===== src/rtl/nes_pad_pkg.sv =====
// Shared definitions for the NES/SNES pad receiver: FSM state encoding and
// helpers for the first-pressed index width and its "nothing pressed" code.
package nes_pad_pkg;

  typedef enum logic [2:0] {
    ST_IDLE  = 3'd0,
    ST_LATCH = 3'd1,
    ST_LOW   = 3'd2,
    ST_PULSE = 3'd3,
    ST_DONE  = 3'd4
  } state_e;

  // Widest index needed for BITS up to 16 (index 0..16 incl. NONE)
  localparam int MAX_IDXW = 5;

  function automatic int idx_width(input int bits);
    return $clog2(bits + 1);
  endfunction

  function automatic logic [MAX_IDXW-1:0] none_code(input int bits);
    return MAX_IDXW'((1 << idx_width(bits)) - 1);
  endfunction

endpackage


===== src/rtl/nes_pad_channel.sv =====
// One controller channel: serial capture, inversion to active-high, priority
// encode of the lowest pressed button, optional NES_PAD_DEBOUNCE_EN filtering.
module nes_pad_channel
  import nes_pad_pkg::*;
#(
  parameter int  BITS = 8,
  localparam int IDXW = idx_width(BITS)
) (
  input  logic            clk,
  input  logic            rst_n,
  input  logic            i_sample,
  input  logic            i_commit,
  input  logic [IDXW-1:0] i_bit_idx,
  input  logic            i_pad_data,
  output logic [BITS-1:0] o_buttons,
  output logic [IDXW-1:0] o_first_idx,
  output logic            o_accept
);

  localparam logic [IDXW-1:0] NONE = IDXW'(none_code(BITS));

  logic [BITS-1:0] r_raw;
  logic [BITS-1:0] w_raw_next;
  logic [BITS-1:0] r_buttons;
  logic [IDXW-1:0] r_first_idx;
  logic            w_accept;

  function automatic logic [IDXW-1:0] first_pressed(input logic [BITS-1:0] pressed);
    logic [IDXW-1:0] idx;
    idx = NONE;
    for (int i = BITS - 1; i >= 0; i--) begin
      if (pressed[i]) begin
        idx = IDXW'(i);
      end else begin
        idx = idx;
      end
    end
    return idx;
  endfunction

  // Raw frame with the bit currently being sampled already merged in
  always_comb begin
    w_raw_next = r_raw;
    for (int i = 0; i < BITS; i++) begin
      if (i_sample && (i_bit_idx == IDXW'(i))) begin
        w_raw_next[i] = i_pad_data;
      end else begin
        w_raw_next[i] = r_raw[i];
      end
    end
  end

  // Serial capture register, one bit per sample strobe
  always_ff @(posedge clk or negedge rst_n) begin
    if (!rst_n) begin
      r_raw <= {BITS{1'b1}};
    end else if (i_sample) begin
      r_raw <= w_raw_next;
    end else begin
      r_raw <= r_raw;
    end
  end

`ifdef NES_PAD_DEBOUNCE_EN
  logic [BITS-1:0] r_prev;

  // Previous complete raw frame, all-released after reset
  always_ff @(posedge clk or negedge rst_n) begin
    if (!rst_n) begin
      r_prev <= {BITS{1'b1}};
    end else if (i_commit) begin
      r_prev <= w_raw_next;
    end else begin
      r_prev <= r_prev;
    end
  end

  assign w_accept = (w_raw_next == r_prev);
`else
  assign w_accept = 1'b1;
`endif

  // Published button state, held between accepted frames
  always_ff @(posedge clk or negedge rst_n) begin
    if (!rst_n) begin
      r_buttons   <= {BITS{1'b0}};
      r_first_idx <= NONE;
    end else if (i_commit && w_accept) begin
      r_buttons   <= ~w_raw_next;
      r_first_idx <= first_pressed(~w_raw_next);
    end else begin
      r_buttons   <= r_buttons;
      r_first_idx <= r_first_idx;
    end
  end

  assign o_buttons   = r_buttons;
  assign o_first_idx = r_first_idx;
  assign o_accept    = w_accept;

endmodule


===== src/rtl/nes_pad_receiver.sv =====
// Polls CHANNELS NES/SNES controllers over a shared latch/clock pair.
// Optional NES_PAD_DEBOUNCE_EN: outputs update only when consecutive frames agree.
module nes_pad_receiver
  import nes_pad_pkg::*;
#(
  parameter int  BITS     = 8,
  parameter int  CHANNELS = 1,
  parameter int  HALF     = 300,
  localparam int IDXW     = idx_width(BITS)
) (
  input  logic                          clk,
  input  logic                          rst_n,
  input  logic                          start,
  input  logic [CHANNELS-1:0]           pad_data,
  output logic                          pad_latch,
  output logic                          pad_clk,
  output logic                          busy,
  output logic                          valid,
  output logic [CHANNELS-1:0][BITS-1:0] buttons,
  output logic [CHANNELS-1:0][IDXW-1:0] first_idx
);

  localparam int              TW         = $clog2(2 * HALF + 1);
  localparam logic [TW-1:0]   LATCH_LAST = TW'(2 * HALF - 1);
  localparam logic [TW-1:0]   HALF_LAST  = TW'(HALF - 1);
  localparam logic [IDXW-1:0] BIT_LAST   = IDXW'(BITS - 1);

  state_e              r_state;
  logic [TW-1:0]       r_tmr;
  logic [IDXW-1:0]     r_cnt;
  logic                r_pad_latch;
  logic                r_pad_clk;
  logic                r_busy;
  logic                r_valid;
  logic                w_sample;
  logic                w_commit;
  logic [CHANNELS-1:0] w_accept;

  assign w_sample = (r_state == ST_LOW) && (r_tmr == HALF_LAST);
  assign w_commit = w_sample && (r_cnt == BIT_LAST);

  // Frame timing FSM; all pad and status outputs are registered here
  always_ff @(posedge clk or negedge rst_n) begin
    if (!rst_n) begin
      r_state     <= ST_IDLE;
      r_tmr       <= {TW{1'b0}};
      r_cnt       <= {IDXW{1'b0}};
      r_pad_latch <= 1'b0;
      r_pad_clk   <= 1'b0;
      r_busy      <= 1'b0;
      r_valid     <= 1'b0;
    end else begin
      r_valid <= 1'b0;
      case (r_state)
        ST_IDLE: begin
          if (start) begin
            r_state     <= ST_LATCH;
            r_tmr       <= {TW{1'b0}};
            r_pad_latch <= 1'b1;
            r_busy      <= 1'b1;
          end else begin
            r_state <= ST_IDLE;
          end
        end
        ST_LATCH: begin
          if (r_tmr == LATCH_LAST) begin
            r_state     <= ST_LOW;
            r_tmr       <= {TW{1'b0}};
            r_cnt       <= {IDXW{1'b0}};
            r_pad_latch <= 1'b0;
          end else begin
            r_tmr <= r_tmr + 1'b1;
          end
        end
        ST_LOW: begin
          if (r_tmr == HALF_LAST) begin
            r_tmr <= {TW{1'b0}};
            if (r_cnt == BIT_LAST) begin
              // Outputs and valid change together on entry to DONE
              r_state <= ST_DONE;
              r_valid <= |w_accept;
            end else begin
              r_state   <= ST_PULSE;
              r_pad_clk <= 1'b1;
            end
          end else begin
            r_tmr <= r_tmr + 1'b1;
          end
        end
        ST_PULSE: begin
          if (r_tmr == HALF_LAST) begin
            r_state   <= ST_LOW;
            r_tmr     <= {TW{1'b0}};
            r_cnt     <= r_cnt + 1'b1;
            r_pad_clk <= 1'b0;
          end else begin
            r_tmr <= r_tmr + 1'b1;
          end
        end
        ST_DONE: begin
          r_state <= ST_IDLE;
          r_busy  <= 1'b0;
        end
        default: begin
          r_state     <= ST_IDLE;
          r_tmr       <= {TW{1'b0}};
          r_cnt       <= {IDXW{1'b0}};
          r_pad_latch <= 1'b0;
          r_pad_clk   <= 1'b0;
          r_busy      <= 1'b0;
        end
      endcase
    end
  end

  for (genvar g = 0; g < CHANNELS; g++) begin : g_ch
    nes_pad_channel #(
      .BITS(BITS)
    ) u_channel (
      .clk        (clk),
      .rst_n      (rst_n),
      .i_sample   (w_sample),
      .i_commit   (w_commit),
      .i_bit_idx  (r_cnt),
      .i_pad_data (pad_data[g]),
      .o_buttons  (buttons[g]),
      .o_first_idx(first_idx[g]),
      .o_accept   (w_accept[g])
    );
  end

  assign pad_latch = r_pad_latch;
  assign pad_clk   = r_pad_clk;
  assign busy      = r_busy;
  assign valid     = r_valid;

endmodule

===== config.mk =====
export PLATFORM = asap7
export DESIGN_NAME = nes_pad_receiver
export DESIGN_NICKNAME = d
export VERILOG_FILES = /design/src/rtl/nes_pad_pkg.sv /design/src/rtl/nes_pad_channel.sv /design/src/rtl/nes_pad_receiver.sv
export SDC_FILE = /design/constraint.sdc
export NUM_CORES = 1
export LEC_CHECK = 0
export ABC_AREA = 1
export BUFFER_PORTS_ARGS = -buffer_cell BUFx2_ASAP7_75t_R
export CAP_MARGIN = 20
export CORE_ASPECT_RATIO = 1.2
export CORE_MARGIN = 0.75
export CORE_UTILIZATION = 60
export CORNER = BC
export CTS_CLUSTER_SIZE = 8
export DETAILED_ROUTE_END_ITERATION = 8
export GPL_ROUTABILITY_DRIVEN = 0
export PLACE_DENSITY = 0.81
export SLEW_MARGIN = 15
export SYNTH_ARGS = -nofsm -noshare
export SYNTH_HDL_FRONTEND = slang
export SYNTH_SLANG_ARGS = --single-unit

===== constraint.sdc =====
# times in ps, capacitances in fF
create_clock -name clk -period 250 [get_ports clk]
set_clock_uncertainty 10 [all_clocks]
set_input_delay 25 -clock clk [delete_from_list [all_inputs] [get_ports clk]]
set_output_delay 25 -clock clk [all_outputs]
set_load 0.5 [all_outputs]

==> Yosys cells after proc, flatten, opt, wreduce, memory -nomap -nowiden <==
Index checks and enable logic that the tools add are counted.
{ "op_classes": {"add_sub_neg": 2, "n_mul": 0, "div_mod_pow": 0, "n_lt_le_gt_ge": 0, "eq_ne": 18, "n_shift": 0, "n_mux": 40, "n_bitwise": 6, "n_reduce_logical": 22} }
{ "ops": {"columns": ["op", "count"], "rows": [
  ["4-bit 2-to-1 mux", 10],
  ["10-bit case mux with 4 select lines", 1],
  ["10-bit 2-to-1 mux", 3],
  ["1-bit 2-to-1 mux", 17],
  ["4-bit by 3-bit == test with 1-bit output, second input constant", 4],
  ["3-bit 2-to-1 mux", 4],
  ["3-bit case mux with 4 select lines", 1],
  ["4-bit case mux with 3 select lines", 1],
  ["3-bit OR reduction", 4],
  ["10-bit by 1-bit adder with 10-bit output, second input constant", 1],
  ["10-bit == test, second input constant", 1],
  ["10-bit by 9-bit == test with 1-bit output, second input constant", 1],
  ["1-bit logical AND", 9],
  ["3-bit AND reduction", 3],
  ["4-bit by 2-bit == test with 1-bit output, second input constant", 2],
  ["2-bit inequality test, second input constant", 4],
  ["8-bit NOT", 1],
  ["3-bit by 2-bit == test with 1-bit output, second input constant", 2],
  ["1-bit case mux with 3 select lines", 2],
  ["1-bit NOT", 5],
  ["4-bit by 1-bit adder with 4-bit output, second input constant", 1],
  ["4-bit by 1-bit == test with 1-bit output, second input constant", 1],
  ["4-bit zero test", 1],
  ["2-bit AND reduction", 2],
  ["other kinds (7)", 7]
]} }
{ "totals": {"reg_bits": 41, "latch_bits": 0, "ramBits": 0, "romBits": 0, "inputBits": 4, "output_inout_bits": 16, "n_memories": 0} }

==> Longest topological paths before layout <==
Gate-level depths: netlist (run 1).
{ "logic_depth": {"ltp_word": 13, "ltp_mapped": 11, "mapped_depth_nobuf": 11} }

==> Modules after synthesis <==
From an unflattened synthesis (run 1), not the netlist that was laid out.
{ "unflattened": {"cells_unflattened": 295, "area_unflattened_um2": 40.008} }
{ "by_module_without_submodules": {"columns": ["mod", "instances", "cells_each", "area_per_inst_um2"], "rows": [
  ["nes_pad_receiver", 1, 172, 22.759],
  ["nes_pad_channel", 1, 123, 17.248]
]} }

==> Worst setup path before layout (run 1) <==
No wires, ideal clock.
{ "synth_path": {"path_kind": "reg-to-reg", "startpoint": "register r_tmr[5]", "endpoint": "register g_ch[0].u_channel.r_first_idx[1]", "arrival_time_ps": 201.7, "required_time_ps": 224.9, "setup_slack_ps": 23.3, "stages_incl_launch_ff": 10, "n_path_buf": 1, "synth_period_minus_slack_ps": 226.7, "cell_sequence": "DFFASRHQNx1 INVx1 AND4x1 AND4x1 BUFx6f AND3x1 NOR2x2 NOR2x2 INVx1 OAI21x1"} }
{ "synth_between": {"elab_chain_len": 12, "word_cells_on_any_way": 25, "classes_between": "eq/ne: 1; mux: 14; bitwise: 1; reduce/logical: 9"} }
{ "synth_rtl": {"columns": ["element", "line_no", "source"], "rows": [
  ["start: declaration", "nes_pad_receiver.sv:29", "logic [TW-1:0] r_tmr;"],
  ["start signal: assignment", "nes_pad_receiver.sv:46", "r_tmr <= {TW{1'b0}};"],
  ["start signal: assignment", "nes_pad_receiver.sv:58", "r_tmr <= {TW{1'b0}};"],
  ["start signal: assignment", "nes_pad_receiver.sv:68", "r_tmr <= {TW{1'b0}};"],
  ["10-bit by 9-bit == test with 1-bit output (*)", "nes_pad_receiver.sv:39", "assign w_sample = (r_state == ST_LOW) && (r_tmr == HALF_LAST);"],
  ["1-bit logical AND (*)", "nes_pad_receiver.sv:39", null],
  ["1-bit logical AND", "nes_pad_channel.sv:45", "if (i_sample && (i_bit_idx == IDXW'(i))) begin"],
  ["1-bit 2-to-1 mux", "nes_pad_channel.sv:45", null],
  ["8-bit NOT", "nes_pad_channel.sv:90", "r_first_idx <= first_pressed(~w_raw_next);"],
  ["4-bit 2-to-1 mux (7 in series)", "nes_pad_channel.sv:32", "if (pressed[i]) begin"],
  ["end signal: assignment", "nes_pad_channel.sv:90", null],
  ["end signal: assignment", "nes_pad_channel.sv:93", "r_first_idx <= r_first_idx;"],
  ["end: declaration", "nes_pad_channel.sv:25", "logic [IDXW-1:0] r_first_idx;"]
]} }
Every way passes the cells marked *; elsewhere a longest branch is shown, timed or not.
A chain may end at the register's enable or synchronous reset.

==> Worst setup path after layout (run 1) <==
{ "layout_path": {"startpoint": "register r_state[1]", "endpoint": "register g_ch[0].u_channel.r_first_idx[1]"} }
{ "layout_between": {"elab_chain_len": 12, "word_cells_on_any_way": 25, "classes_between": "eq/ne: 1; mux: 14; bitwise: 1; reduce/logical: 9"} }
{ "layout_rtl": {"columns": ["element", "line_no", "source"], "rows": [
  ["start: declaration", "nes_pad_receiver.sv:28", "state_e r_state;"],
  ["start signal: assignment", "nes_pad_receiver.sv:45", "r_state <= ST_IDLE;"],
  ["start signal: assignment", "nes_pad_receiver.sv:57", "r_state <= ST_LATCH;"],
  ["start signal: assignment", "nes_pad_receiver.sv:62", "r_state <= ST_IDLE;"],
  ["3-bit by 2-bit == test with 1-bit output (*)", "nes_pad_receiver.sv:39", null],
  ["1-bit logical AND (*)", "nes_pad_receiver.sv:39", null],
  ["1-bit logical AND", "nes_pad_channel.sv:45", null],
  ["1-bit 2-to-1 mux", "nes_pad_channel.sv:45", null],
  ["8-bit NOT", "nes_pad_channel.sv:90", null],
  ["4-bit 2-to-1 mux (7 in series)", "nes_pad_channel.sv:32", null]
]} }
Marks and branches as above.

==> results of run 1 <==
[registers in the layout, indices dropped and copies added, names as in the netlist]
register                    count
pad_clk                         1
g_ch.u_channel.o_first_idx      4
r_cnt                           4
r_state                         3
g_ch.u_channel.r_raw            8
busy                            1
r_tmr                          10
g_ch.u_channel.o_buttons        8
valid                           1
pad_latch                       1
[through the flow]
step / instance area (um2) / setup WS (ps) / power (mW)
2_1_floorplan: 38.3 / 23.3 / 0.623
3_3_place_gp: 41.3 / 16.8 / 0.651
3_5_place_dp: 41.3 / 12.9 / 0.657
4_1_cts: 42.3 / 9.55 / 0.819
5_1_grt: 42.4 / 0.323 / 0.852
6_report: 42.4 / 8.51 / 0.820
[worst max-delay path, delay by kind of cell, from the launching register on]
family	cells	cell delay (ps)
buffers and inverters	2	22
and+or+nand+nor	5	131
DFF	1	55
AOI/OAI and AO/OA	1	9
[power breakdown]
part	switching (mW)	leakage [nW]	internal (mW)
clock	0.0793	0.718	0.0861
sequential	0.0545	4.61	0.250
combinational	0.198	16.7	0.152
total	0.332	22.0	0.488
[worst paths after layout]
check | start | end
setup / recovery | r_state[1] | g_ch[0].u_channel.o_first_idx[1]
hold / removal | pad_data | g_ch[0].u_channel.r_raw[4]
setup reg to reg | r_state[1] | g_ch[0].u_channel.o_first_idx[1]
hold reg to reg | g_ch[0].u_channel.o_first_idx[2] | g_ch[0].u_channel.o_first_idx[2]
max in group asynchronous | rst_n | g_ch[0].u_channel.r_raw[5]
min in group asynchronous | rst_n | r_tmr[9]
[what timing repair did]
action | 4_1_cts | 5_1_grt
endpoints found under the setup margin | 0 | 0
resized for setup | 0 | 0
hold buffers | 0 | 2
hold endpoints to repair | 0 | 3
[layout by cell type (no fill, tap or decap), types with 2 or more instances in the layout]
master,count
TIEHIx1,41
AO21x1,18
BUFx12,2
NOR2x2,6
BUFx3,7
OAI21x1,9
OA21x2,5
NAND2x2,4
NOR2x1,24
INVx2,4
AOI21x1,7
AND2x2,14
AND4x1,5
OR4x1,3
AND3x1,21
NOR3x1,7
NAND3x1,7
BUFx2,27
INVx1,54
OR2x2,2
OR3x1,2
DFFASRHQNx1,41
NAND2x1,30
[layer usage]
layer	GRT usage [%]	part of all wire, %
M5	2.41	2.3
M3	21.4	57
M2	19.6	34
M6	0	0
M4	1.97	7.0
M7	0	0
[area by class of cell]
type	count	area (um2)	share of cell area (%)
Clock buffer	8	0.904	2.13
Tap cell	62	1.81	4.26
Sequential cell	41	15.5	36.7
Multi-Input combinational cell	171	17.5	41.4
Inverter	59	2.67	6.29
Timing Repair Buffer	28	2.14	5.06
Tie cell	41	1.79	4.23
[logic make-up (layout without fill, tap and decap cells)]
| kind of cell | Yosys count | after routing | share of synthesized area, % |
|---|---|---|---|
| flops | 41 | 41 | 42.5 |
| other cells | 1 | 41 | 0.120 |
| compound gates | 42 | 42 | 11.8 |
| buf+inv | 66 | 95 | 9.37 |
| simple gates | 129 | 129 | 36.2 |
==> flow_summary.ini, run 1 <==
[die]
io_pins = 20
start_util_pct = 61.7
core_area_um2 = 59.2
fp.dieW_um = 8.63
dieArea_um2 = 86.7
num_rows = 31
die_h_um = 10.1

[cts]
post-cts-setup-buffers = 0
tritoncts = built
cts_root_buf = BUFx2
insertion_delay_ps = 40
clk_pin_slew_ps = 28
htreeDepth = 2
cts.sinks = 41
clock_path_buffers = 2
cts-buffers-inserted = 5

[cells_and_area]
n_antenna_cell = 0
stdcell_count = 410
drive_gt1_share_pct = 21.8
nets = 351
fillers = 310
syn_to_final_growth_pct = 16.0
fin_util_pct = 71.6

[setup_path]
rr_worst_depth = 8
cp_common_cell = NOR2x2
end_kind = flop
cp.arrival_ps = 259
start_kind = flop
r2r_setup_slack_ps = 9
crit_path_top_delay_cell = DFFASRHQNx1
worst_ep_required_time_ps = 267
path_max_fanout = 11
path_cells = INVx3 -> AND3x4 -> AND4x1 -> AND3x1 -> NOR2x2 -> NOR2x2 -> INVx1 -> OAI21x1
slowest_delay_ps = 55
worstSetupPathType = reg2reg

[power]
p_leak_nw = 22.0
p_per_area_nw_per_um2 = 19300
ir_drop_mv = 5.40

[detailed_routing]
routed_wl_um = 599
vias = 2419
wl_per_cell_um = 1.46
drt_iter0_drc = 20
wl_m2_um = 202
ant_nets = 0
drtPass1Iterations = 3
wl_m4_um = 42
routed-wl-m3_um = 341
drc_errors = 0
via_per_inst = 5.90

[synthesis]
seq_area_frac_synth_pct = 42.5
synth_seq_cells = 41
synth_top_area_share_pct = 42.5
synth_warnings = 1
syn_area_um2 = 36.6
async_flop_share_pct = 100
synth.most_common_cell = INVx1
synth_area_leaders = DFFASRHQNx1 (43%), NAND2x1 (7.2%), INVx1 (6.5%)
synth_area_per_cell_um2 = 0.131
synthFlopType = DFFASRHQNx1
yosysTopAreaCell = DFFASRHQNx1
netlist_instances = 279
synth_common_cells = INVx1 (54), DFFASRHQNx1 (41), NAND2x1 (30), NOR2x1 (24), AND3x1 (21)
synth_cell_types = 32

[timing]
max_freq_mhz = 4140
tns_ps = 0
worstMarginPinSlew_ps = 151
slew_headroom_pct = 52.9
hold_slack_ps = 3.00
rsz0062_at_grt = false
hold_viol_final = 0
final.min_clock_period_ps = 241
drv_slew = 0
period_share_pct = 96.6
setup_viol = 0

[place]
dpl.cell_count = 400
dp_hpwl_um = 467
io_buffers = 19

[hold_path]
worstHoldPathCells = 3
min_path_type = in2reg

[grt]
grt_use_total_pct = 9.39
grt_overflow = 0
grt_pass1_vias = 2338
grt_pass1_wl_um = 1050
grt_max_degree = 42

[status]
status = finished clean

[job]
cap_viol_max_count = 0
No activity file was read; power rests on OpenSTA's default activity.
==> inputs of run 2 (changes only) <==
Settings changed: BUFFER_PORTS_ARGS -buffer_cell BUFx2_ASAP7_75t_R to -buffer_cell BUFx4_ASAP7_75t_R, CTS_CLUSTER_DIAMETER from default to 40, SETUP_SLACK_MARGIN from default to 50.0.
==> run 2 against run 1 <==
Compared with the run above:
- combinational power rose by 40%
- final cell count rose by 12%
- non-clock buffer count rose by 48
- total power rose by 17%
- sequential share of layout area fell by 4.8 points
- utilization rose by 11 points
- critical path depth did not move
- cell area rose by 15%
- die area did not move
- count of clock-buffer cells in the layout did not move
==> flow_summary.ini, run 2 (synthesized netlist as in run 1, its figures left out) <==
[cells_and_area]
fin_util_pct = 82.5
multi_input_area_um2 = 18.4
largest_reg_flops = 10
syn_to_final_growth_pct = 33.6
drive_gt1_share_pct = 36.8
final_area_um2 = 48.8
layout_commonest_cell = INVx1
fillers = 261
final_cell_mix = INVx1 (45), BUFx3 (43), DFFASRHQNx1 (41), TIEHIx1 (41), NAND2x1 (27)
seq_area_um2 = 15.5
n_antenna_cell = 0
nets = 400
largest_register = r_tmr

[status]
status = finished clean

[grt]
grt_pass1_wl_um = 1240
grt_overflow = 0
grt_pass1_vias = 2638
grt_use_total_pct = 11.3
grt_max_degree = 33

[detailed_routing]
via_per_inst = 6.08
wl_per_cell_um = 1.70
ant_nets = 0
drc_errors = 0
vias = 2791
routed_wl_um = 779
drtPass1Iterations = 3
drt_iter0_drc = 40

[setup_path]
worst_ep_required_time_ps = 268
end_kind = flop
r2r_setup_slack_ps = 25
worstSetupPathType = reg2reg
cp.arrival_ps = 243
path_max_fanout = 7
start_kind = flop

[timing]
tns_ps = 0
max_freq_mhz = 4440
setup_ws_ps = 24.6
setup_viol = 0
hold_viol_final = 0
rsz0062_at_grt = true
drv_slew = 0
worstMarginPinSlew_ps = 83.2
slew_headroom_pct = 74.0
final.min_clock_period_ps = 225
period_share_pct = 90.1

[power]
ir_drop_mv = 4.47
p_leak_nw = 30.8
p_per_area_nw_per_um2 = 19600

[cts]
cts-buffers-inserted = 5
cts.sinks = 41
clk_pin_slew_ps = 29
tritoncts = built
cts_root_buf = BUFx2
clock_path_buffers = 2
insertion_delay_ps = 41
htreeDepth = 2

[die]
start_util_pct = 61.7
die_h_um = 10.1
num_rows = 31
io_pins = 20
core_area_um2 = 59.2
dieArea_um2 = 86.7
fp.dieW_um = 8.63

[hold_path]
min_path_type = in2reg

[place]
placed_cell_area_um2 = 42.1
io_buffers = 19
dp_hpwl_um = 479
preCtsSetupSlack_ps = 11.5

[job]
cap_viol_max_count = 0
## run 2: path summary, 6_finish.rpt
kind / startpoint / endpoint / cells after the start
worst max-delay path: r_state[1] / g_ch[0].u_channel.o_first_idx[3] / 8
worst min-delay path: pad_data / g_ch[0].u_channel.r_raw[7] / 2
worst max register to register: r_state[1] / g_ch[0].u_channel.o_first_idx[3] / 8
worst min register to register: g_ch[0].u_channel.o_first_idx[2] / g_ch[0].u_channel.o_first_idx[2] / 1
max in group asynchronous: rst_n / g_ch[0].u_channel.r_raw[5] / 3
min in group asynchronous: rst_n / g_ch[0].u_channel.o_buttons[2] / 3
## run 2: critical path, cell delays in order, from the launching register on
cell	delay, ps
DFFASRHQNx1	57
INVx3	11
AND3x4	24
AND4x2	41
AND3x4	25
NOR2x2	10
NOR2x2	13
NAND2x2	9
OAI21x1	9
## run 2: layout make-up
cell class / instances / area share [%]
tie cells: 41 / 3.67
flip-flops and latches: 41 / 31.8
repair buffers: 76 / 15.4
well taps: 62 / 3.70
multi-input cells: 172 / 37.8
clock buffers: 8 / 1.85
inverters: 59 / 5.79
## run 2: timing repair
item / in CTS / in global routing
endpoints found under the hold margin: 36 / 0
hold buffers: 3 / 0
setup buffers: 45 / 4
endpoints found under the setup margin: 35 / 36
pin swaps: 37 / 29
resized for setup: 25 / 4
cloned: 1 / 0
## run 2: metrics by stage
stage,hold WS (ps),std cells,power (mW)
after floorplan,-10.8,319,0.626
after global placement,28.6,398,0.660
after detailed placement,29.2,398,0.665
after CTS,2.03,455,0.925
after global routing,-0.149,459,0.985
final,2.18,459,0.957
## run 2: routing by layer
metal	global-route usage, %	routed length [um]	vias to the layer above
M3	26.4	446	174
M7	0	0	-
M1	-	-	1067
M4	1.59	67	26
M6	0	0	0
M2	23.2	246	1524
M5	3.06	19	0
## run 2: report_power, final
part	switching (mW)	internal (mW)	leakage, nW
Clock	0.0812	0.0861	0.718
Sequential	0.0505	0.249	4.61
Combinational	0.249	0.241	25.5
